This design was run with modified .lib files in place of the original ASAP7 PDK's. Gate delays, capacitances and power were changed (see the excerpt below), so these are not the results of the original ASAP7. The PDK's .lef, .gds and wire RC files are unchanged.

[src/rtl/y_run_ctrl.sv]
// Run/step sequencer for the yChip core: loads the entry point, gates retirement
// with a clock-enable (free-run or single-step) and traces every retired (ins, wb) pair.
//
// state     | meaning
// ----------+-----------------------------------------------------------
// IDLE      | waiting for start, chip held
// LOAD      | one cycle: chip PC loads chip_entry
// RUN       | free-run, retires every cycle unless the trace FIFO stalls
// STEP_WAIT | retires one instruction per step pulse
// HALT      | run finished (halt instruction or cycle limit), outputs hold
module y_run_ctrl #(
    parameter int unsigned MAX_CYCLES  = 43,
    parameter int unsigned TRACE_DEPTH = 8,
    parameter logic [31:0] HALT_INS    = 32'h0000_000C
) (
    input  logic                          clk,
    input  logic                          INT,
    input  logic                          start,
    input  logic                          run_mode,
    input  logic                          step,
    input  logic [31:0]                   entry,
    input  logic [31:0]                   ins,
    input  logic [31:0]                   wb,
    output logic                          chip_INT,
    output logic [31:0]                   chip_entry,
    output logic                          chip_en,
    output logic                          busy,
    output logic                          done,
    output logic [1:0]                    halt_cause,
    output logic [15:0]                   cycle_cnt,
    output logic                          tr_valid,
    input  logic                          tr_ready,
    output logic [31:0]                   tr_ins,
    output logic [31:0]                   tr_wb,
    output logic [$clog2(TRACE_DEPTH):0]  tr_count
);
    localparam int unsigned AW = $clog2(TRACE_DEPTH);

    typedef enum logic [2:0] {
        S_IDLE,
        S_LOAD,
        S_RUN,
        S_STEP_WAIT,
        S_HALT
    } state_t;

    state_t        state_q, state_d;
    logic [31:0]   entry_q, entry_d;
    logic [15:0]   cnt_q, cnt_d;
    logic [1:0]    cause_q, cause_d;
    logic [15:0]   cnt_inc;

    logic [31:0]   mem_ins_q [TRACE_DEPTH];
    logic [31:0]   mem_wb_q  [TRACE_DEPTH];
    logic [AW-1:0] wr_ptr_q, rd_ptr_q;
    logic [AW:0]   count_q;
    logic          full, pop, push;

    assign full    = (count_q == (AW+1)'(TRACE_DEPTH));
    assign pop     = (count_q != '0) && tr_ready;
    assign cnt_inc = (cnt_q == 16'hFFFF) ? cnt_q : cnt_q + 16'd1;

    always_comb begin
        state_d = state_q;
        entry_d = entry_q;
        cnt_d   = cnt_q;
        cause_d = cause_q;
        chip_en = 1'b0;
        push    = 1'b0;
        case (state_q)
            S_IDLE, S_HALT: begin
                if (start) begin
                    entry_d = entry;
                    cnt_d   = '0;
                    cause_d = 2'd0;
                    state_d = S_LOAD;
                end
            end
            S_LOAD: begin
                chip_en = 1'b1;
                state_d = run_mode ? S_RUN : S_STEP_WAIT;
            end
            S_RUN, S_STEP_WAIT: begin
                // A pop in the same cycle frees the slot, so a full FIFO only stalls without one
                chip_en = ((state_q == S_RUN) || step) && (!full || tr_ready);
                state_d = run_mode ? S_RUN : S_STEP_WAIT;
                if (chip_en) begin
                    push  = 1'b1;
                    cnt_d = cnt_inc;
                    if (ins == HALT_INS) begin
                        state_d = S_HALT;
                        cause_d = 2'd1;
                    end else if (32'(cnt_inc) == MAX_CYCLES) begin
                        state_d = S_HALT;
                        cause_d = 2'd2;
                    end
                end
            end
            default: state_d = S_IDLE;
        endcase
        if (INT) begin
            chip_en = 1'b0;
            push    = 1'b0;
        end
    end

    always_ff @(posedge clk) begin
        if (INT) begin
            state_q <= S_IDLE;
            entry_q <= '0;
            cnt_q   <= '0;
            cause_q <= '0;
        end else begin
            state_q <= state_d;
            entry_q <= entry_d;
            cnt_q   <= cnt_d;
            cause_q <= cause_d;
        end
    end

    always_ff @(posedge clk) begin
        if (INT) begin
            wr_ptr_q <= '0;
            rd_ptr_q <= '0;
            count_q  <= '0;
        end else begin
            if (push) wr_ptr_q <= wr_ptr_q + AW'(1);
            if (pop)  rd_ptr_q <= rd_ptr_q + AW'(1);
            if (push && !pop)      count_q <= count_q + (AW+1)'(1);
            else if (pop && !push) count_q <= count_q - (AW+1)'(1);
        end
    end

    always_ff @(posedge clk) begin
        if (push) begin
            mem_ins_q[wr_ptr_q] <= ins;
            mem_wb_q[wr_ptr_q]  <= wb;
        end
    end

    assign chip_INT   = INT || (state_q == S_LOAD);
    assign chip_entry = entry_q;
    assign busy       = (state_q == S_LOAD) || (state_q == S_RUN) || (state_q == S_STEP_WAIT);
    assign done       = (state_q == S_HALT);
    assign halt_cause = cause_q;
    assign cycle_cnt  = cnt_q;
    assign tr_valid   = (count_q != '0);
    assign tr_ins     = mem_ins_q[rd_ptr_q];
    assign tr_wb      = mem_wb_q[rd_ptr_q];
    assign tr_count   = count_q;

endmodule

[config.mk]
export PLATFORM = asap7
export DESIGN_NAME = y_run_ctrl
export DESIGN_NICKNAME = d
export VERILOG_FILES = /design/src/rtl/y_run_ctrl.sv
export SDC_FILE = /design/constraint.sdc
export NUM_CORES = 1
export LEC_CHECK = 0
export BUFFER_PORTS_ARGS = -buffer_cell BUFx2_ASAP7_75t_R
export CAP_MARGIN = 5
export CORE_MARGIN = 1
export CORE_UTILIZATION = 38
export CORNER = WC
export CTS_CLUSTER_SIZE = 40
export DETAILED_ROUTE_END_ITERATION = 6
export GPL_TIMING_DRIVEN = 0
export PLACE_DENSITY_LB_ADDON = 0.15
export SLEW_MARGIN = 20
export SYNTH_ARGS = -nofsm -noshare
export SYNTH_HDL_FRONTEND = slang
export SYNTH_SLANG_ARGS = --single-unit
export WC_NLDM_LIB_FILES = /design/modified/asap7sc7p5t_AO_RVT_SS_nldm_211120.lib /design/modified/asap7sc7p5t_INVBUF_RVT_SS_nldm_220122.lib /design/modified/asap7sc7p5t_OA_RVT_SS_nldm_211120.lib /design/modified/asap7sc7p5t_SIMPLE_RVT_SS_nldm_211120.lib /design/modified/asap7sc7p5t_SEQ_RVT_SS_nldm_220123.lib
[constraint.sdc]
# times in ps, capacitances in fF
create_clock -name clk -period 1250 [get_ports clk]
set_input_delay 62.5 -clock clk [delete_from_list [all_inputs] [get_ports clk]]
set_output_delay 62.5 -clock clk [all_outputs]
set_load 0.5 [all_outputs]
[asap7_excerpts/config.mk]
# Excerpt of asap7/config.mk
# The design's config.mk overrides what is set with ?=.
export DONT_USE_CELLS          = *x1p*_ASAP7* *xp*_ASAP7*
export DONT_USE_CELLS          += SDF* ICG*
export MIN_ROUTING_LAYER       ?= M2
export MIN_CLK_ROUTING_LAYER   ?= M4
export MAX_ROUTING_LAYER       ?= M7
[asap7_excerpts/tech.lef]
# Excerpt of asap7/lef/asap7_tech_1x_201209.lef
LAYER M2
  TYPE ROUTING ;
  DIRECTION HORIZONTAL ;
  WIDTH 0.018 ;
  PITCH 0.045 0.036 ;
END M2
LAYER M3
  TYPE ROUTING ;
  DIRECTION VERTICAL ;
  PITCH 0.036 ;
  WIDTH 0.018 ;
END M3
LAYER M4
  TYPE ROUTING ;
  DIRECTION HORIZONTAL ;
  PITCH 0.048 ;
  WIDTH 0.024 ;
END M4
LAYER M5
  TYPE ROUTING ;
  DIRECTION VERTICAL ;
  PITCH 0.048 ;
  WIDTH 0.024 ;
END M5
LAYER M6
  TYPE ROUTING ;
  DIRECTION HORIZONTAL ;
  PITCH 0.064 ;
  WIDTH 0.032 ;
END M6
LAYER M7
  TYPE ROUTING ;
  DIRECTION VERTICAL ;
  PITCH 0.064 ;
  WIDTH 0.032 ;
  TYPE ROUTING ;
  DIRECTION VERTICAL ;
END M7
# Excerpt of asap7/lef/asap7sc7p5t_28_R_1x_220121a.lef
SITE asap7sc7p5t
  CLASS CORE ;
  SIZE 0.054 BY 0.270 ;
END asap7sc7p5t
[asap7_excerpts/setRC.tcl]
# Excerpt of asap7/setRC.tcl
# kohm/um and fF/um, for estimates until the routed wires are extracted.
set_layer_rc -layer M2 -resistance 4.62311E-02 -capacitance 1.84542E-01
set_layer_rc -layer M3 -resistance 3.63251E-02 -capacitance 1.53955E-01
set_layer_rc -layer M4 -resistance 2.03083E-02 -capacitance 1.89434E-01
set_layer_rc -layer M5 -resistance 1.93005E-02 -capacitance 1.71593E-01
set_layer_rc -layer M6 -resistance 1.18619E-02 -capacitance 1.76146E-01
set_layer_rc -layer M7 -resistance 1.25311E-02 -capacitance 1.47030E-01
set_wire_rc -signal -resistance 3.23151E-02 -capacitance 1.73323E-01
set_wire_rc -clock -resistance 5.13971E-02 -capacitance 1.44549E-01
[asap7_excerpts/modified/cells.lib]
/* Modified .lib (not the original ASAP7 values) */
/* Excerpt of the modified library that the flow read. Cells: for some kinds of gate, the type with
   the most total area after synthesis (run 1). Some cells of the worst setup path after synthesis
   (run 1) are included. Some of that path's arcs have their delay table, with only the index points
   near the path's slews and loads. Of an arc's conditions, only those that set its delay on the
   path are kept. Further tables are examples, with their first few index points only. All files
   have the units and conditions of the first. Other cells, attributes and tables are omitted. */
/* /design/modified/asap7sc7p5t_AO_RVT_SS_nldm_211120.lib (modified) */
library (asap7sc7p5t_AO_RVT_SS_nldm_211120) {
  delay_model : table_lookup;
  capacitive_load_unit (1,ff);
  leakage_power_unit : "1pW";
  time_unit : "1ps";
  voltage_unit : "1V";
  nom_voltage : 0.63;
  lu_table_template (delay_template_7x7_x1) {
    variable_1 : input_net_transition;
    variable_2 : total_output_net_capacitance;
  }
  cell (AO21x1_ASAP7_75t_R) {
    area : 0.08748;
    leakage_power () {
      value : 2983.72;
    }
    pin (Y) {
      direction : output;
      function : "(A1 * A2) + (B)";
    }
    pin (A1) {
      direction : input;
      capacitance : 0.746034;
      rise_capacitance : 0.746034;
      fall_capacitance : 0.735237;
    }
    pin (A2) {
      direction : input;
      capacitance : 0.765965;
      rise_capacitance : 0.76562;
      fall_capacitance : 0.765965;
    }
    pin (B) {
      direction : input;
      capacitance : 0.767254;
      rise_capacitance : 0.761744;
      fall_capacitance : 0.767254;
    }
  }
  cell (AOI21x1_ASAP7_75t_R) {
    area : 0.11664;
    pin (Y) {
      direction : output;
      function : "(!A1 * !B) + (!A2 * !B)";
      timing () {
        related_pin : "A1";
        timing_sense : negative_unate;
        timing_type : combinational;
        cell_fall (delay_template_7x7_x1) {
          index_1 ("40, 80, 160");
          index_2 ("2.88, 5.76");
          values ( \
            "36.1891, 50.2799", \
            "48.2759, 65.5143", \
            "64.6036, 87.9551" \
          );
        }
      }
    }
    pin (A1) {
      direction : input;
      capacitance : 1.4927;
      rise_capacitance : 1.48017;
      fall_capacitance : 1.4927;
    }
    pin (A2) {
      direction : input;
      capacitance : 1.28376;
      rise_capacitance : 1.28376;
      fall_capacitance : 1.2805;
    }
    pin (B) {
      direction : input;
      capacitance : 1.54621;
      rise_capacitance : 1.54621;
      fall_capacitance : 1.54315;
    }
  }
}
/* /design/modified/asap7sc7p5t_INVBUF_RVT_SS_nldm_220122.lib (modified) */
library (asap7sc7p5t_INVBUF_RVT_SS_nldm_211120) {
  lu_table_template (delay_template_7x7_x1) {
    variable_1 : input_net_transition;
    variable_2 : total_output_net_capacitance;
  }
  cell (BUFx2_ASAP7_75t_R) {
    area : 0.0729;
    leakage_power () {
      value : 4092.4;
    }
    pin (Y) {
      direction : output;
      function : "A";
      timing () {
        related_pin : "A";
        timing_sense : positive_unate;
        timing_type : combinational;
        cell_fall (delay_template_7x7_x1) {
          index_1 ("10, 20, 40, 80, 160");
          index_2 ("5.76, 11.52");
          values ( \
            "38.9532, 52.4163", \
            "42.3217, 55.8086", \
            "48.8383, 62.1853", \
            "59.727, 73.2872", \
            "74.1134, 88.0227" \
          );
        }
      }
    }
    pin (A) {
      direction : input;
      capacitance : 0.6078;
      rise_capacitance : 0.6078;
      fall_capacitance : 0.60765;
    }
  }
  cell (INVx1_ASAP7_75t_R) {
    area : 0.04374;
    leakage_power () {
      value : 1456.75;
    }
    pin (Y) {
      direction : output;
      function : "!A";
      timing () {
        related_pin : "A";
        timing_sense : negative_unate;
        timing_type : combinational;
        cell_fall (delay_template_7x7_x1) {
          index_1 ("80, 160");
          index_2 ("0.72, 1.44, 2.88");
          values ( \
            "39.9706, 53.2206, 72.6459", \
            "54.089, 72.3852, 99.1525" \
          );
        }
      }
    }
    pin (A) {
      direction : input;
      capacitance : 0.71767;
      rise_capacitance : 0.71767;
      fall_capacitance : 0.716859;
    }
  }
}
/* /design/modified/asap7sc7p5t_OA_RVT_SS_nldm_211120.lib (modified) */
library (asap7sc7p5t_OA_RVT_SS_nldm_211120) {
  lu_table_template (delay_template_7x7_x1) {
    variable_1 : input_net_transition;
    variable_2 : total_output_net_capacitance;
  }
  power_lut_template (power_template_7x7_x1) {
    variable_1 : input_transition_time;
    variable_2 : total_output_net_capacitance;
  }
  cell (OA21x2_ASAP7_75t_R) {
    area : 0.10206;
    leakage_power () {
      value : 4018.04;
    }
    pin (Y) {
      direction : output;
      function : "(A1 * B) + (A2 * B)";
      timing () {
        related_pin : "A1";
        timing_sense : positive_unate;
        timing_type : combinational;
        cell_rise (delay_template_7x7_x1) {
          index_1 ("5, 10, 20");
          index_2 ("1.44, 2.88");
          values ( \
            "38.3506, 45.7194", \
            "40.2951, 47.674", \
            "44.6795, 52.0233" \
          );
        }
      }
      internal_power () {
        related_pin : "B";
        when : "(!A1 * A2)";
        rise_power (power_template_7x7_x1) {
          index_1 ("5, 10, 20");
          index_2 ("1.44, 2.88");
          values ( \
            "0.154172, 0.160945", \
            "0.152015, 0.158549", \
            "0.148372, 0.154289" \
          );
        }
      }
    }
    pin (A1) {
      direction : input;
      capacitance : 0.528395;
      rise_capacitance : 0.523581;
      fall_capacitance : 0.528395;
    }
    pin (A2) {
      direction : input;
      capacitance : 0.559212;
      rise_capacitance : 0.559212;
      fall_capacitance : 0.558409;
    }
    pin (B) {
      direction : input;
      capacitance : 0.547556;
      rise_capacitance : 0.547556;
      fall_capacitance : 0.541313;
    }
  }
}
/* /design/modified/asap7sc7p5t_SIMPLE_RVT_SS_nldm_211120.lib (modified) */
library (asap7sc7p5t_SIMPLE_RVT_SS_nldm_211120) {
  lu_table_template (delay_template_7x7_x1) {
    variable_1 : input_net_transition;
    variable_2 : total_output_net_capacitance;
  }
  power_lut_template (power_template_7x7_x1) {
    variable_1 : input_transition_time;
    variable_2 : total_output_net_capacitance;
  }
  cell (AND2x2_ASAP7_75t_R) {
    area : 0.08748;
    pin (Y) {
      direction : output;
      function : "(A * B)";
      timing () {
        related_pin : "B";
        timing_sense : positive_unate;
        timing_type : combinational;
        cell_rise (delay_template_7x7_x1) {
          index_1 ("5, 10, 20");
          index_2 ("1.44, 2.88");
          values ( \
            "47.5951, 57.2584", \
            "50.3917, 60.0513", \
            "55.8661, 65.4991" \
          );
        }
      }
    }
    pin (A) {
      direction : input;
      capacitance : 0.653344;
      rise_capacitance : 0.653344;
      fall_capacitance : 0.638245;
    }
    pin (B) {
      direction : input;
      capacitance : 0.715966;
      rise_capacitance : 0.715236;
      fall_capacitance : 0.715966;
    }
  }
  cell (AND3x1_ASAP7_75t_R) {
    area : 0.08748;
    leakage_power () {
      value : 1929.98;
    }
    pin (Y) {
      direction : output;
      function : "(A * B * C)";
    }
    pin (A) {
      direction : input;
      capacitance : 0.801055;
      rise_capacitance : 0.798687;
      fall_capacitance : 0.801055;
    }
    pin (B) {
      direction : input;
      capacitance : 0.746254;
      rise_capacitance : 0.746254;
      fall_capacitance : 0.732897;
    }
    pin (C) {
      direction : input;
      capacitance : 0.745101;
      rise_capacitance : 0.745101;
      fall_capacitance : 0.729162;
    }
  }
  cell (FAx1_ASAP7_75t_R) {
    area : 0.20412;
    leakage_power () {
      value : 4224.88;
    }
    pin (CON) {
      direction : output;
      function : "(!A * !B) + (!A * !CI) + (!B * !CI)";
      timing () {
        related_pin : "CI";
        timing_sense : negative_unate;
        timing_type : combinational;
        when : "(!A * B)";
        cell_rise (delay_template_7x7_x1) {
          index_1 ("20, 40, 80, 160");
          index_2 ("0.72, 1.44, 2.88");
          values ( \
            "46.4187, 60.2281, 87.2796", \
            "55.3305, 68.9337, 96.26", \
            "71.0487, 87.2063, 114.241", \
            "91.1867, 112.465, 148.239" \
          );
        }
      }
    }
    pin (SN) {
      direction : output;
      function : "(A * B * !CI) + (A * !B * CI) + (!A * B * CI) + (!A * !B * !CI)";
    }
    pin (A) {
      direction : input;
      capacitance : 1.81593;
      rise_capacitance : 1.81593;
      fall_capacitance : 1.81237;
    }
    pin (B) {
      direction : input;
      capacitance : 1.98695;
      rise_capacitance : 1.98585;
      fall_capacitance : 1.98695;
    }
    pin (CI) {
      direction : input;
      capacitance : 1.50779;
      rise_capacitance : 1.50282;
      fall_capacitance : 1.50779;
    }
  }
  cell (NAND2x1_ASAP7_75t_R) {
    area : 0.08748;
    leakage_power () {
      value : 2172.39;
    }
    pin (Y) {
      direction : output;
      function : "(!A) + (!B)";
      timing () {
        related_pin : "A";
        timing_sense : negative_unate;
        timing_type : combinational;
        cell_rise (delay_template_7x7_x1) {
          index_1 ("5, 10, 20");
          index_2 ("0.72, 1.44");
          values ( \
            "14.4924, 19.0877", \
            "16.0842, 20.719", \
            "19.5093, 24.116" \
          );
        }
      }
      internal_power () {
        related_pin : "B";
        rise_power (power_template_7x7_x1) {
          index_1 ("5, 10");
          index_2 ("0.72, 1.44");
          values ( \
            "0.108384, 0.111774", \
            "0.103932, 0.108177" \
          );
        }
      }
    }
    pin (A) {
      direction : input;
      capacitance : 1.06363;
      rise_capacitance : 1.06363;
      fall_capacitance : 1.02628;
    }
    pin (B) {
      direction : input;
      capacitance : 1.06311;
      rise_capacitance : 1.063;
      fall_capacitance : 1.06311;
    }
  }
  cell (NOR2x1_ASAP7_75t_R) {
    area : 0.08748;
    leakage_power () {
      value : 1731.24;
    }
    pin (Y) {
      direction : output;
      function : "(!A * !B)";
      timing () {
        related_pin : "A";
        timing_sense : negative_unate;
        timing_type : combinational;
        cell_rise (delay_template_7x7_x1) {
          index_1 ("5, 10");
          index_2 ("0.72, 1.44, 2.88");
          values ( \
            "16.1759, 21.57, 32.2405", \
            "18.0691, 23.5032, 34.2176" \
          );
        }
      }
    }
    pin (A) {
      direction : input;
      capacitance : 1.09064;
      rise_capacitance : 1.05919;
      fall_capacitance : 1.09064;
    }
    pin (B) {
      direction : input;
      capacitance : 1.10856;
      rise_capacitance : 1.10856;
      fall_capacitance : 1.10656;
    }
  }
  cell (OR2x2_ASAP7_75t_R) {
    area : 0.08748;
    leakage_power () {
      value : 3824.71;
    }
    pin (Y) {
      direction : output;
      function : "(A) + (B)";
      timing () {
        related_pin : "A";
        timing_sense : positive_unate;
        timing_type : combinational;
        cell_rise (delay_template_7x7_x1) {
          index_1 ("5, 10");
          index_2 ("1.44, 2.88, 5.76");
          values ( \
            "45.323, 54.5422, 71.228", \
            "48.5948, 57.8052, 74.5435" \
          );
        }
      }
    }
    pin (A) {
      direction : input;
      capacitance : 0.624405;
      rise_capacitance : 0.613329;
      fall_capacitance : 0.624405;
    }
    pin (B) {
      direction : input;
      capacitance : 0.642604;
      rise_capacitance : 0.642604;
      fall_capacitance : 0.641276;
    }
  }
  cell (XNOR2x2_ASAP7_75t_R) {
    area : 0.16038;
    leakage_power () {
      value : 3312.76;
    }
    pin (Y) {
      direction : output;
      function : "(A * B) + (!A * !B)";
      timing () {
        related_pin : "B";
        timing_sense : negative_unate;
        timing_type : combinational;
        when : "!A";
        cell_rise (delay_template_7x7_x1) {
          index_1 ("10, 20, 40");
          index_2 ("1.44, 2.88, 5.76");
          values ( \
            "51.2676, 57.3955, 68.6541", \
            "54.7337, 60.8521, 72.1374", \
            "61.3142, 67.443, 78.8812" \
          );
        }
      }
    }
    pin (A) {
      direction : input;
      capacitance : 0.893169;
      rise_capacitance : 0.892363;
      fall_capacitance : 0.893169;
    }
    pin (B) {
      direction : input;
      capacitance : 0.850203;
      rise_capacitance : 0.850203;
      fall_capacitance : 0.765912;
    }
  }
}
/* /design/modified/asap7sc7p5t_SEQ_RVT_SS_nldm_220123.lib (modified) */
library (asap7sc7p5t_SEQ_RVT_SS_nldm_220123) {
  lu_table_template (delay_template_7x7) {
    variable_1 : input_net_transition;
    variable_2 : total_output_net_capacitance;
  }
  power_lut_template (passive_power_template_7x1) {
    variable_1 : input_transition_time;
  }
  cell (DFFHQNx1_ASAP7_75t_R) {
    area : 0.2916;
    leakage_power () {
      value : 5603.87;
    }
    pin (QN) {
      direction : output;
      function : "IQN";
      timing () {
        related_pin : "CLK";
        timing_sense : non_unate;
        timing_type : rising_edge;
        cell_rise (delay_template_7x7) {
          index_1 ("5, 10");
          index_2 ("1.44, 2.88, 5.76");
          values ( \
            "76.5347, 89.0468, 110.158", \
            "78.3365, 90.8545, 111.962" \
          );
        }
      }
    }
    pin (CLK) {
      direction : input;
      capacitance : 0.535966;
      rise_capacitance : 0.53588;
      fall_capacitance : 0.535966;
      internal_power () {
        when : "(!D * !QN)";
        fall_power (passive_power_template_7x1) {
          index_1 ("5, 10");
          values ( \
            "0.34299, 0.341391" \
          );
        }
      }
    }
    pin (D) {
      direction : input;
      capacitance : 0.629671;
      rise_capacitance : 0.629671;
      fall_capacitance : 0.622388;
    }
    ff (IQN,IQNN) {
      clocked_on : "CLK";
      next_state : "!D";
    }
  }
}
(results with the modified .lib)
Yosys cells after proc, flatten, opt, wreduce, memory -nomap -nowiden
Memory sizes are Yosys's and may differ from the RTL's. A register that Yosys moved wholly into a read port is not among the register bits.
Cells that the tools add are included.

storage, ports and cells
  memories = 2
  memory bits (writable) = 512
  input port bits = 102
  register bits after elaboration = 63
  output and inout port bits = 123

cells by class
  reduce and logical (&&, ||, !) cells = 21
  eq/ne operators = 11
  muxes and demuxes = 28
  add/subtract/negate cells = 5

memory list
  memory     words  bits a word  read ports  clocked after Yosys merged registers in  wr ports  RTL line  source
  mem_ins_q  8      32           1           1                                        1         53        logic [31:0] mem_ins_q [TRACE_DEPTH];
  mem_wb_q   8      32           1           1                                        1         54        logic [31:0] mem_wb_q [TRACE_DEPTH];

operators by type and width
  cell                                               number
  two-way mux 16 bit                                 3
  == test 32 x 4 -> 1 bit (second input constant)    1
  one-hot mux 16 bit (2 select lines)                1
  two-way mux 3 bit                                  8
  adder 16 x 1 -> 16 bit (second input constant)     1
  == test 16 bit (second input constant)             1
  == test 16 x 6 -> 1 bit (second input constant)    1
  one-hot mux 3 bit (3 select lines)                 1
  two-way mux 2 bit                                  4
  two-way mux 4 bit                                  2
  two-way mux 1 bit                                  7
  adder 3 x 1 -> 3 bit (second input constant)       2
  == test 3 x 2 -> 1 bit (second input constant)     2
  logical OR 1 bit                                   5
  adder 4 x 1 -> 4 bit (second input constant)       1
  == test 4 bit (second input constant)              1
  logical AND 1 bit                                  4
  inequality test 2 bit (second input constant)      2
  one-hot mux 2 bit (2 select lines)                 1
  AND reduction 4 bit                                1
  nonzero test 2 bit                                 2
  nonzero test 4 bit                                 1
  OR reduction 2 bit                                 2
  subtractor 4 x 1 -> 4 bit (second input constant)  1
  other kinds (8)                                    10

Depth between registers and ports, before layout
Gate-level depths: netlist (run 1).

  depth in word-level cells = 11
  depth in mapped cells = 13

Worst setup path before layout (run 1)
Ideal clock, no wire load.

  kind = register to register
  start point = register count_q[1] (netlist: tr_count[1])
  end point = register count_q[3] (netlist: tr_count[3])
  data arrival time = 963.3 ps
  required time = 1220.0 ps
  path buffers = 2
  cell stages (with the launch flop) = 14
  slack = 256.7 ps
  period minus slack after synthesis = 993.3 ps
  cell sequence = DFFHQNx1 AND3x1 AOI21x1 AND3x1 BUFx2 BUFx2 AND3x1 FAx1 INVx1 FAx1 AND4x1 AOI22x1 XNOR2x2 AND2x2

on the way
  longest elaborated chain between the ends = 10
  elaborated cells on any way between the ends = 18

ends and longest elaborated chain
  what                          RTL line  source
  start, declared               56        logic [AW:0] count_q;
  start signal, assigned        129       if (push && !pop) count_q <= count_q + (AW+1)'(1);
  start signal, assigned        130       else if (pop && !push) count_q <= count_q - (AW+1)'(1);
  == test 4 bit                 59        assign full = (count_q == (AW+1)'(TRACE_DEPTH));
  logical NOT 1 bit             85        chip_en = ((state_q == S_RUN) || step) && (!full || tr_ready);
  logical OR 1 bit              85
  logical AND 1 bit             85
  two-way mux 1 bit             87        if (chip_en) begin
  two-way mux 1 bit             70        case (state_q)
  two-way mux 1 bit             101       if (INT) begin
  logical NOT 1 bit             130
  logical AND 1 bit             130
  nonzero test 2 bit (no line)  --

Several ways; a longest one is shown, not always the timed one. The select of a mux whose other input is x is not followed.
A chain may end at the register's enable or synchronous reset.

Final worst setup path (run 1)
Ends and elaborated chain as after synthesis.

The excerpt's cells in the synthesized netlist (run 1)
instances and area
  cell                           number  total area (sq um)
  DFFHQNx1                       578     168.545
  NAND2x1                        529     46.277
  OA21x2                         391     39.905
  AO21x1                         283     24.757
  BUFx2                          292     21.287
  NOR2x1                         202     17.671
  INVx1                          260     11.372
  OR2x2                          106     9.273
  AND3x1                         14      1.225
  AOI21x1                        10      1.166
  XNOR2x2                        7       1.123
  AND2x2                         12      1.050
  FAx1                           2       0.408
  types not in the excerpt (20)  431     48.333
  all cells                      3117    392.392

Cell delays on the worst setup path before layout (run 1)
Ideal clock, no wire load.

start of the path
  kind = register to register
  launch clock arrival = 0.0 ps

arc by arc
  cell      arc        edges         slew at the input (ps)  load capacitance (fF)  cell delay (ps)
  DFFHQNx1  CLK to QN  rise to rise  0.0                     5.25                   104.6
  AND3x1    B to Y     rise to rise  90.4                    1.48                   98.0
  AOI21x1   A1 to Y    rise to fall  54.8                    3.39                   43.4
  AND3x1    B to Y     fall to fall  53.4                    0.61                   59.6
  BUFx2     A to Y     fall to fall  21.6                    7.53                   47.0
  BUFx2     A to Y     fall to fall  40.9                    8.34                   55.1
  AND3x1    B to Y     fall to fall  44.8                    3.02                   78.4
  FAx1      CI to CON  fall to rise  60.0                    0.72                   63.1
  INVx1     A to Y     rise to fall  96.4                    1.99                   65.1
  FAx1      B to CON   fall to rise  69.9                    1.81                   94.2
  AND4x1    B to Y     rise to rise  130.9                   1.31                   120.9
  AOI22x1   B1 to Y    rise to fall  57.4                    0.77                   26.6
  XNOR2x2   B to Y     fall to rise  38.8                    0.72                   57.8
  AND2x2    B to Y     rise to rise  18.4                    0.63                   49.6

end of the path
  data arrival time = 963.3 ps
  required time = 1220.0 ps
  slack = 256.7 ps

(results with the modified .lib)
==> results of run 1 <==
## layout by cell type, fill, tap and decap left out, types with 5 or more instances in the layout
master	n
DFFHQNx1	578
INVx2	11
OAI21x1	68
AND3x1	14
AND2x2	12
AND4x1	5
AO21x1	283
OR3x1	85
OR4x1	11
BUFx4f	11
INVx1	258
OR2x2	106
OR5x1	11
XNOR2x2	7
OA211x2	231
BUFx2	682
BUFx16f	28
AOI21x1	10
NAND2x1	529
NOR2x1	202
OA21x2	391
## layer usage
metal | global-route usage | up-vias
M5 | 0.0190 | 2
M1 | - | 11067
M7 | 0 | -
M3 | 0.217 | 1304
M4 | 0.0207 | 183
M6 | 0 | 0
M2 | 0.242 | 15842
## stage by stage
stage	hold WS (ps)	area [um^2]	total power, mW	std cells
after floorplan	79.2	392	0.849	3117
after global placement	106	416	0.967	3614
after detailed placement	106	416	0.970	3616
after CTS	1.87	441	1.25	3858
after global routing	6.62	441	1.29	3859
final	14.9	441	1.24	3859
## registers in the layout, summed over array words and instances (netlist names), named ones only
| signal | flops |
|---|---|
| halt_cause | 2 |
| state_q | 3 |
| rd_ptr_q | 3 |
| chip_entry | 32 |
| tr_count | 4 |
| mem_ins_q | 256 |
| cycle_cnt | 16 |
| mem_wb_q | 256 |
| wr_ptr_q | 3 |
## worst paths after layout
kind         slack [ps]         endpoint  cells past startpoint
max                 193      tr_count[3]                     13
min                  15   mem_wb_q[1][7]                      4
max reg2reg         193      tr_count[3]                     13
min reg2reg         106  mem_wb_q[5][12]                      2
## layout make-up
class | instances | area, um^2
tap | 296 | 8.63
multi-input combinational | 1983 | 191
sequential | 578 | 169
timing repair buffer | 389 | 28.4
fill | 5216 | 580
clock inverter | 14 | 1.20
buffer | 295 | 21.6
inverter | 261 | 11.5
clock buffer | 43 | 10.8
## cells by family (layout without fill, tap and decap cells)
logic type	Yosys count	after routing
compound gates	992	992
xor+xnor	8	8
simple gates	981	981
flops	578	578
fa+ha+maj	2	2
buf+inv	556	1002
## report_power, final
part / switching (mW) / leakage, nW / internal [mW] / total, mW
Clock: 0.172 / 522 / 0.107 / 0.280
Combinational: 0.244 / 6800 / 0.276 / 0.527
Sequential: 0.0417 / 3340 / 0.392 / 0.437
Total: 0.458 / 10700 / 0.775 / 1.24
## critical path: stages, from the launching register on
cell and delay [ps]:
DFFHQNx1 119, AND3x1 102, AOI21x1 46, AND3x1 62, BUFx2 51, BUFx2 64, AND3x1 87, FAx1 68
INVx1 67, FAx1 100, AND4x1 125, AOI22x1 28, XNOR2x2 59, AND2x2 50
==> flow_metrics.tcl, run 1 <==
set metrics [dict create \
    status "complete, no violations" \
    synth_xor_area_frac 0.00327 \
    vdd_drop_max_uv 1450 \
    fin_skew_ps 20.5 \
    rsz0062_at_grt "no" \
    synth_area_leaders "DFFHQNx1, NAND2x1, OA21x2" \
    synth_warnings 1 \
    clock_latency_ps 152 \
    fin_util 0.432 \
    min_from "wb[7]" \
    initial_core_util 0.384 \
    fin_setup_tns_ps 0 \
    ant_nets 0 \
    regToRegStartpoint "tr_count[1]" \
    n_antenna_cell 0 \
    first_iter_violations 472 \
    worstMarginPinSlew_ps 212 \
    cts_tree "built" \
    grt_pass1_wl_um 15100 \
    root_buffer "BUFx8" \
    wl_um 10200 \
    clk_path_buf_depth 3 \
    postSynthCellCount 3117 \
    syn_area_um2 392 \
    ys_types 33 \
    grt_pass1_vias 26463 \
    powerDensity_mw_per_mm2 2820 \
    top_layer "M6" \
    die_h_um 34.1 \
    drt_pass1_iterations 4 \
    cp-end-kind "register" \
    setup_violations 0 \
    synthArstFlopShare 0 \
    io_pins 225 \
    wl_m2_um 4190 \
    rows 118 \
    cts_resized 0 \
    final_max_slew_viol_count 0 \
    synth_compound_area_frac 0.261 \
    cts_setup_buffers 0 \
    synth_comb_area_leader "compound AO/OA/AOI/OAI gates" \
    overflow 0 \
    synth_common_cells "DFFHQNx1, NAND2x1, OA21x2" \
    dieArea_mm2 0.00117 \
    yosys.area.top_type_share 0.430 \
    die_w_um 34.1 \
    drt-vias-per-instance 7.36 \
    power_leakage_nw 10700 \
    io_buffers 201 \
    synth_top_cell_by_area "DFFHQNx1" \
    fmax_ghz 0.946 \
    m3_wirelength_um 5030 \
    syn_nets 3221 \
    drv_cap 0 \
    wl_per_cell_um 2.65 \
    synth-simple-area-share 0.221 \
    hold_path_class "in -> reg" \
    place_hpwl_um 7230 \
    synthAdderAreaFrac 0.00104 \
    worstPathMaxFanout 10 \
    slew_headroom 0.338 \
    fin_crit_sh 0.846 \
    final_hold_viol_count 0 \
    post-route-min-period_ps 1057 \
    grt_start_max_net_pins 24 \
    hold_buffers 185 \
    clkSinkCount 578 \
    syn_area_per_cell_um2 0.126 \
    synth_seq_cells 578 \
    worstSetupStartpointType "register" \
    synthToLayoutAreaGrowth_pct 12.5 \
    finalNetCount 3643 \
    vias 28398 \
    core_mm2 0.00102 \
    dr_wl_m4_um 747 \
    yosysSeqAreaShare 0.430 \
    clkSlewWorstSetupHoldPaths_ps 26 \
    fin_ws_ps 193 \
    crit_type "reg -> reg" \
    pre_cts_ws_ps 192 \
    h-tree-depth 1 \
    yosysMostFrequentCell "DFFHQNx1" \
    numCtsBuffers 31 \
    grt_use_total 0.103 \
    synth-main-ff-cell "DFFHQNx1" \
    drive_above_1_share 0.420 \
    crit_start "tr_count[1]" \
    crit_required_ps 1377 \
    critPathArrivalTime_ps 1185 \
    gp_congestion 0.575 \
    remaining_drc_errors 0 \
]
No activity file was read; power rests on OpenSTA's default activity.
==> inputs of run 2 (changes only) <==
clock period = 970 ps   (was 1250 ps; I/O delays follow)
(results with the modified .lib)
==> run 2 against run 1 <==
Routed wire length fell by 0.34%; sequential power is 28% higher; count of clock-buffer cells in the layout grew 8; power is 31% higher; critical path depth is 1 lower; sequential cell count stayed put; critical path type unchanged; largest cell class unchanged.
==> flow_metrics.tcl, run 2 (synthesis gave the netlist of run 1 again) <==
set metrics [dict create \
    clock_latency_ps 134 \
    m4_usage 0.0212 \
    worst_hold_path.endpoint "mem_ins_q[5][9]" \
    crit_buf_inv 2 \
    wl_m2_um 4220 \
    pre_cts_ws_ps -56.4 \
    dr_wl_m4_um 739 \
    rsz0062_at_grt "no" \
    placed_area_um2 416 \
    powerDensity_mw_per_mm2 3650 \
    io_buffers 201 \
    setup_violations 0 \
    fin_ws_ps 51.9 \
    path_cells "AND3x1, AOI21x1, AND3x1, BUFx3, AND3x4, FAx1, INVx1, FAx1, AND4x1, AOI22x1, XNOR2x2, AND2x2" \
    layout_common_cells "BUFx2, DFFHQNx1, NAND2x1" \
    remaining_drc_errors 0 \
    drt-vias-per-instance 7.31 \
    gr-max-usage-layer "M2" \
    grt_start_max_net_pins 24 \
    drt_pass1_iterations 4 \
    regToRegStartpoint "tr_count[1]" \
    drv_cap 0 \
    wl_per_cell_um 2.62 \
    final_hold_viol_count 0 \
    first_iter_violations 512 \
    reg2reg_depth 12 \
    cp-end-kind "register" \
    vias 28497 \
    fin_area_um2 446 \
    synthToLayoutAreaGrowth_pct 13.5 \
    overflow 0 \
    fin_skew_ps 15.7 \
    m3_usage 0.216 \
    power_leakage_nw 10800 \
    critPathMaxStageDelay_ps 113 \
    die_w_um 34.1 \
    min_from "ins[9]" \
    ant_nets 0 \
    crit_family "simple AND/OR/NAND/NOR gates" \
    finalNetCount 3679 \
    slew_headroom 0.374 \
    fin_crit_sh 0.947 \
    status "complete, no violations" \
    worstPathMaxFanout 19 \
    post-route-min-period_ps 918 \
    initial_core_util 0.384 \
    placedCellCount 3617 \
    hold_path_class "in -> reg" \
    grt_pass1_vias 26464 \
    clk_path_buf_depth 3 \
    vdd_drop_max_uv 1660 \
    numCtsBuffers 34 \
    ff2ff_setup_slack_ps 52 \
    final_common_cell "BUFx2" \
    clkSlewWorstSetupHoldPaths_ps 24 \
    reg2reg_to "tr_count[3]" \
    grt_pass1_wl_um 15000 \
    layoutNonFillerInstCount 3897 \
    final_max_slew_viol_count 0 \
    grt_use_total 0.103 \
    crit_required_ps 1080 \
    clkSinkCount 578 \
    io_pins 225 \
    hold_path_depth 3 \
    n_antenna_cell 0 \
    root_buffer "BUFx8" \
    wl_um 10200 \
    grt_use_m2 0.243 \
    critPathArrivalTime_ps 1028 \
    dieArea_mm2 0.00117 \
    crit_type "reg -> reg" \
    gp_congestion 0.573 \
    fmax_ghz 1.09 \
    drive_above_1_share 0.427 \
    cts_tree "built" \
    worstMarginPinSlew_ps 200 \
    fin_util 0.436 \
    place_hpwl_um 7220 \
    die_h_um 34.1 \
    rows 118 \
    m3_wirelength_um 4980 \
    core_mm2 0.00102 \
    fin_setup_tns_ps 0 \
    critPathSlowestCell "AND4x1" \
    h-tree-depth 2 \
    worstSetupStartpointType "register" \
]
[run 2: cell count changes in the layout (fill, tap and decap cells not counted), sizes merged]
cell and delta:
BUF +41, CKINVDC -1, INV -2
[run 2: metal layers]
layer	vias up	part of all wire
M3	1318	0.49
M5	4	0.026
M7	-	0
M2	15841	0.41
M1	11140	-
M6	2	0
M4	192	0.072
[run 2: worst min-delay path: cells and delay by family]
family / cells / cell delay [ps]
buffers and inverters: 2 / 59
AO/OA/AOI/OAI: 1 / 51
[run 2: report_power, final]
part | leakage (nW) | total [mW] | internal, mW | switching [mW]
Clock | 599 | 0.385 | 0.157 | 0.227
Sequential | 3340 | 0.561 | 0.506 | 0.0515
Combinational | 6890 | 0.682 | 0.359 | 0.317
Total | 10800 | 1.63 | 1.02 | 0.595
[run 2: per-stage QoR]
step	hold slack (ps)	power (mW)
final	7.82	1.63
after CTS	0.445	1.64
after floorplan	65.2	1.09
after detailed placement	106	1.25
after global routing	0.516	1.69
after global placement	106	1.24
[run 2: area by class of cell]
| cell class | instances | area (um^2) |
|---|---|---|
| Buffer | 294 | 21.5 |
| Clock buffer | 51 | 12.6 |
| Clock inverter | 11 | 0.816 |
| Fill cell | 5185 | 576 |
| Inverter | 261 | 11.5 |
| Multi-Input combinational cell | 1983 | 191 |
| Sequential cell | 578 | 169 |
| Tap cell | 296 | 8.63 |
| Timing Repair Buffer | 423 | 31.0 |
[run 2: timing repair]
item                       in CTS  in global routing
resized for setup               1                  1
hold buffers                  209                  3
setup buffers                   5                  2
setup endpoints to repair       1                  1
pin swaps                       4                  3
gates cloned                    0                  0
hold endpoints to repair      546                  3
[run 2: how the worst max path moves through the flow]
stage          cells past startpoint         from          end
3_5_place_dp                      13  tr_count[1]  tr_count[3]
4_1_cts                           12  tr_count[1]  tr_count[3]
3_3_place_gp                      13  tr_count[1]  tr_count[3]
2_1_floorplan                     13  tr_count[2]  tr_count[3]
6_report                          12  tr_count[1]  tr_count[3]
5_1_grt                           12  tr_count[1]  tr_count[3]
==> inputs of run 3 (changes only) <==
==> constraint.sdc (replaced) <==
# times in ps, capacitances in fF
create_clock -name clk -period 970 [get_ports clk]
set_input_delay 97 -clock clk [delete_from_list [all_inputs] [get_ports clk]]
set_output_delay 97 -clock clk [all_outputs]
set_load 0.5 [all_outputs]
(results with the modified .lib)
==> run 3 against run 2 <==
Utilization decreased by 1.5 points; sequential cell count unchanged; final cell count shrank 5.4%; sequential power hardly changed; critical path depth is the same; via count down 3.7%; final area shrank 3.5%; routed wire length shrank 4.0%; power fell by 0.74%; clock power is essentially flat; register-to-register slack better by 3 ps.
==> flow_metrics.tcl, run 3 (synthesis gave the netlist of run 1 again) <==
set metrics [dict create \
    drive_above_1_share 0.391 \
    pre_cts_ws_ps -56.4 \
    post-route-min-period_ps 915 \
    wl_um 9800 \
    hold_path_class "in -> reg" \
    fin_crit_sh 0.943 \
    root_buffer "BUFx8" \
    grt_use_total 0.0989 \
    clk_path_buf_depth 3 \
    power_leakage_nw 10400 \
    worstSetupStartpointType "register" \
    drv_cap 0 \
    clkSlewWorstSetupHoldPaths_ps 26 \
    vias 27447 \
    drt-vias-per-instance 7.45 \
    path_cells "AND3x1, AOI21x1, AND3x1, BUFx3, AND3x4, FAx1, INVx1, FAx1, AND4x1, AOI22x1, XNOR2x2, AND2x2" \
    placedCellCount 3617 \
    rows 118 \
    status "complete, no violations" \
    fin_util 0.421 \
    fin_skew_ps 16.4 \
    drt_pass1_iterations 4 \
    powerDensity_mw_per_mm2 3760 \
    fin_area_um2 430 \
    final_max_slew_viol_count 0 \
    placed_area_um2 416 \
    place_hpwl_um 7220 \
    core_mm2 0.00102 \
    die_h_um 34.1 \
    ant_nets 0 \
    timing.hold.ws_ps 19.6 \
    cp-end-kind "register" \
    overflow 0 \
    ff_latch_area_um2 169 \
    final_common_cell "DFFHQNx1" \
    synthToLayoutAreaGrowth_pct 9.60 \
    die_w_um 34.1 \
    finalNetCount 3467 \
    p_total_mw 1.62 \
    crit_required_ps 1081 \
    wl_per_cell_um 2.66 \
    dieArea_mm2 0.00117 \
    numCtsBuffers 34 \
    io_buffers 201 \
    fmax_ghz 1.09 \
    grt_pass1_vias 25498 \
    io_pins 225 \
    fin_setup_tns_ps 0 \
    vdd_drop_max_uv 1670 \
    slew_headroom 0.379 \
    grt_start_max_net_pins 24 \
    cts_tree "built" \
    final_hold_viol_count 0 \
    h-tree-depth 2 \
    n_antenna_cell 0 \
    grt_pass1_wl_um 14400 \
    rsz0062_at_grt "no" \
    clkSinkCount 578 \
    initial_core_util 0.384 \
    layoutNonFillerInstCount 3685 \
    critPathSlowestCell "AND4x1" \
    critPathArrivalTime_ps 1026 \
    remaining_drc_errors 0 \
    setup_violations 0 \
    gp_congestion 0.573 \
    worstMarginPinSlew_ps 199 \
    n_fill_cell 5120 \
    multi_input_area_um2 191 \
    layout_common_cells "DFFHQNx1, NAND2x1, BUFx2" \
    worstPathMaxFanout 19 \
    fin_ws_ps 54.9 \
    crit_type "reg -> reg" \
    first_iter_violations 480 \
    critPathMaxStageDelay_ps 113 \
    clock_latency_ps 134 \
]
==> run 3: critical path, delay by kind of cell, from the launching register on <==
kind	cells	cell delay [ps]
compound gates	2	75
xor+xnor	1	59
fa+ha+maj	2	136
buf+inv	2	118
flops	1	85
simple gates	5	416
==> run 3: final timing paths <==
kind / start / endpoint / slack, ps / cells after the start
worst max-delay path: tr_count[1] / tr_count[3] / 55 / 12
worst min-delay path: wb[24] / mem_wb_q[0][24] / 20 / 2
worst max register to register: tr_count[1] / tr_count[3] / 55 / 12
worst min register to register: mem_ins_q[5][30] / mem_ins_q[5][30] / 106 / 2
==> run 3: repair_timing <==
item / CTS / global route
resized for setup: 1 / 1
pin swaps: 4 / 3
endpoints found under the setup margin: 1 / 1
hold buffers: 0 / 0
setup buffers: 5 / 2
==> run 3: layout make-up <==
cell class,count,area share
Buffer,294,0.0501
Sequential cell,578,0.392
Tap cell,296,0.0201
Multi-Input combinational cell,1983,0.444
Inverter,261,0.0267
Clock buffer,51,0.0292
Clock inverter,11,0.00190
Timing Repair Buffer,211,0.0362
==> run 3: where the power goes <==
part	switching [mW]	internal (mW)
sequential	0.0514	0.506
combinational	0.311	0.352
clock	0.227	0.157
==> run 3: per-layer routing <==
layer / global-route usage / wire (um) / vias to the layer above
M7: 0 / 0 / -
M4: 0.0231 / 712 / 176
M1: - / - / 10716
M6: 0 / 0 / 0
M2: 0.232 / 4040 / 15314
M3: 0.206 / 4770 / 1241
M5: 0.0193 / 270 / 0
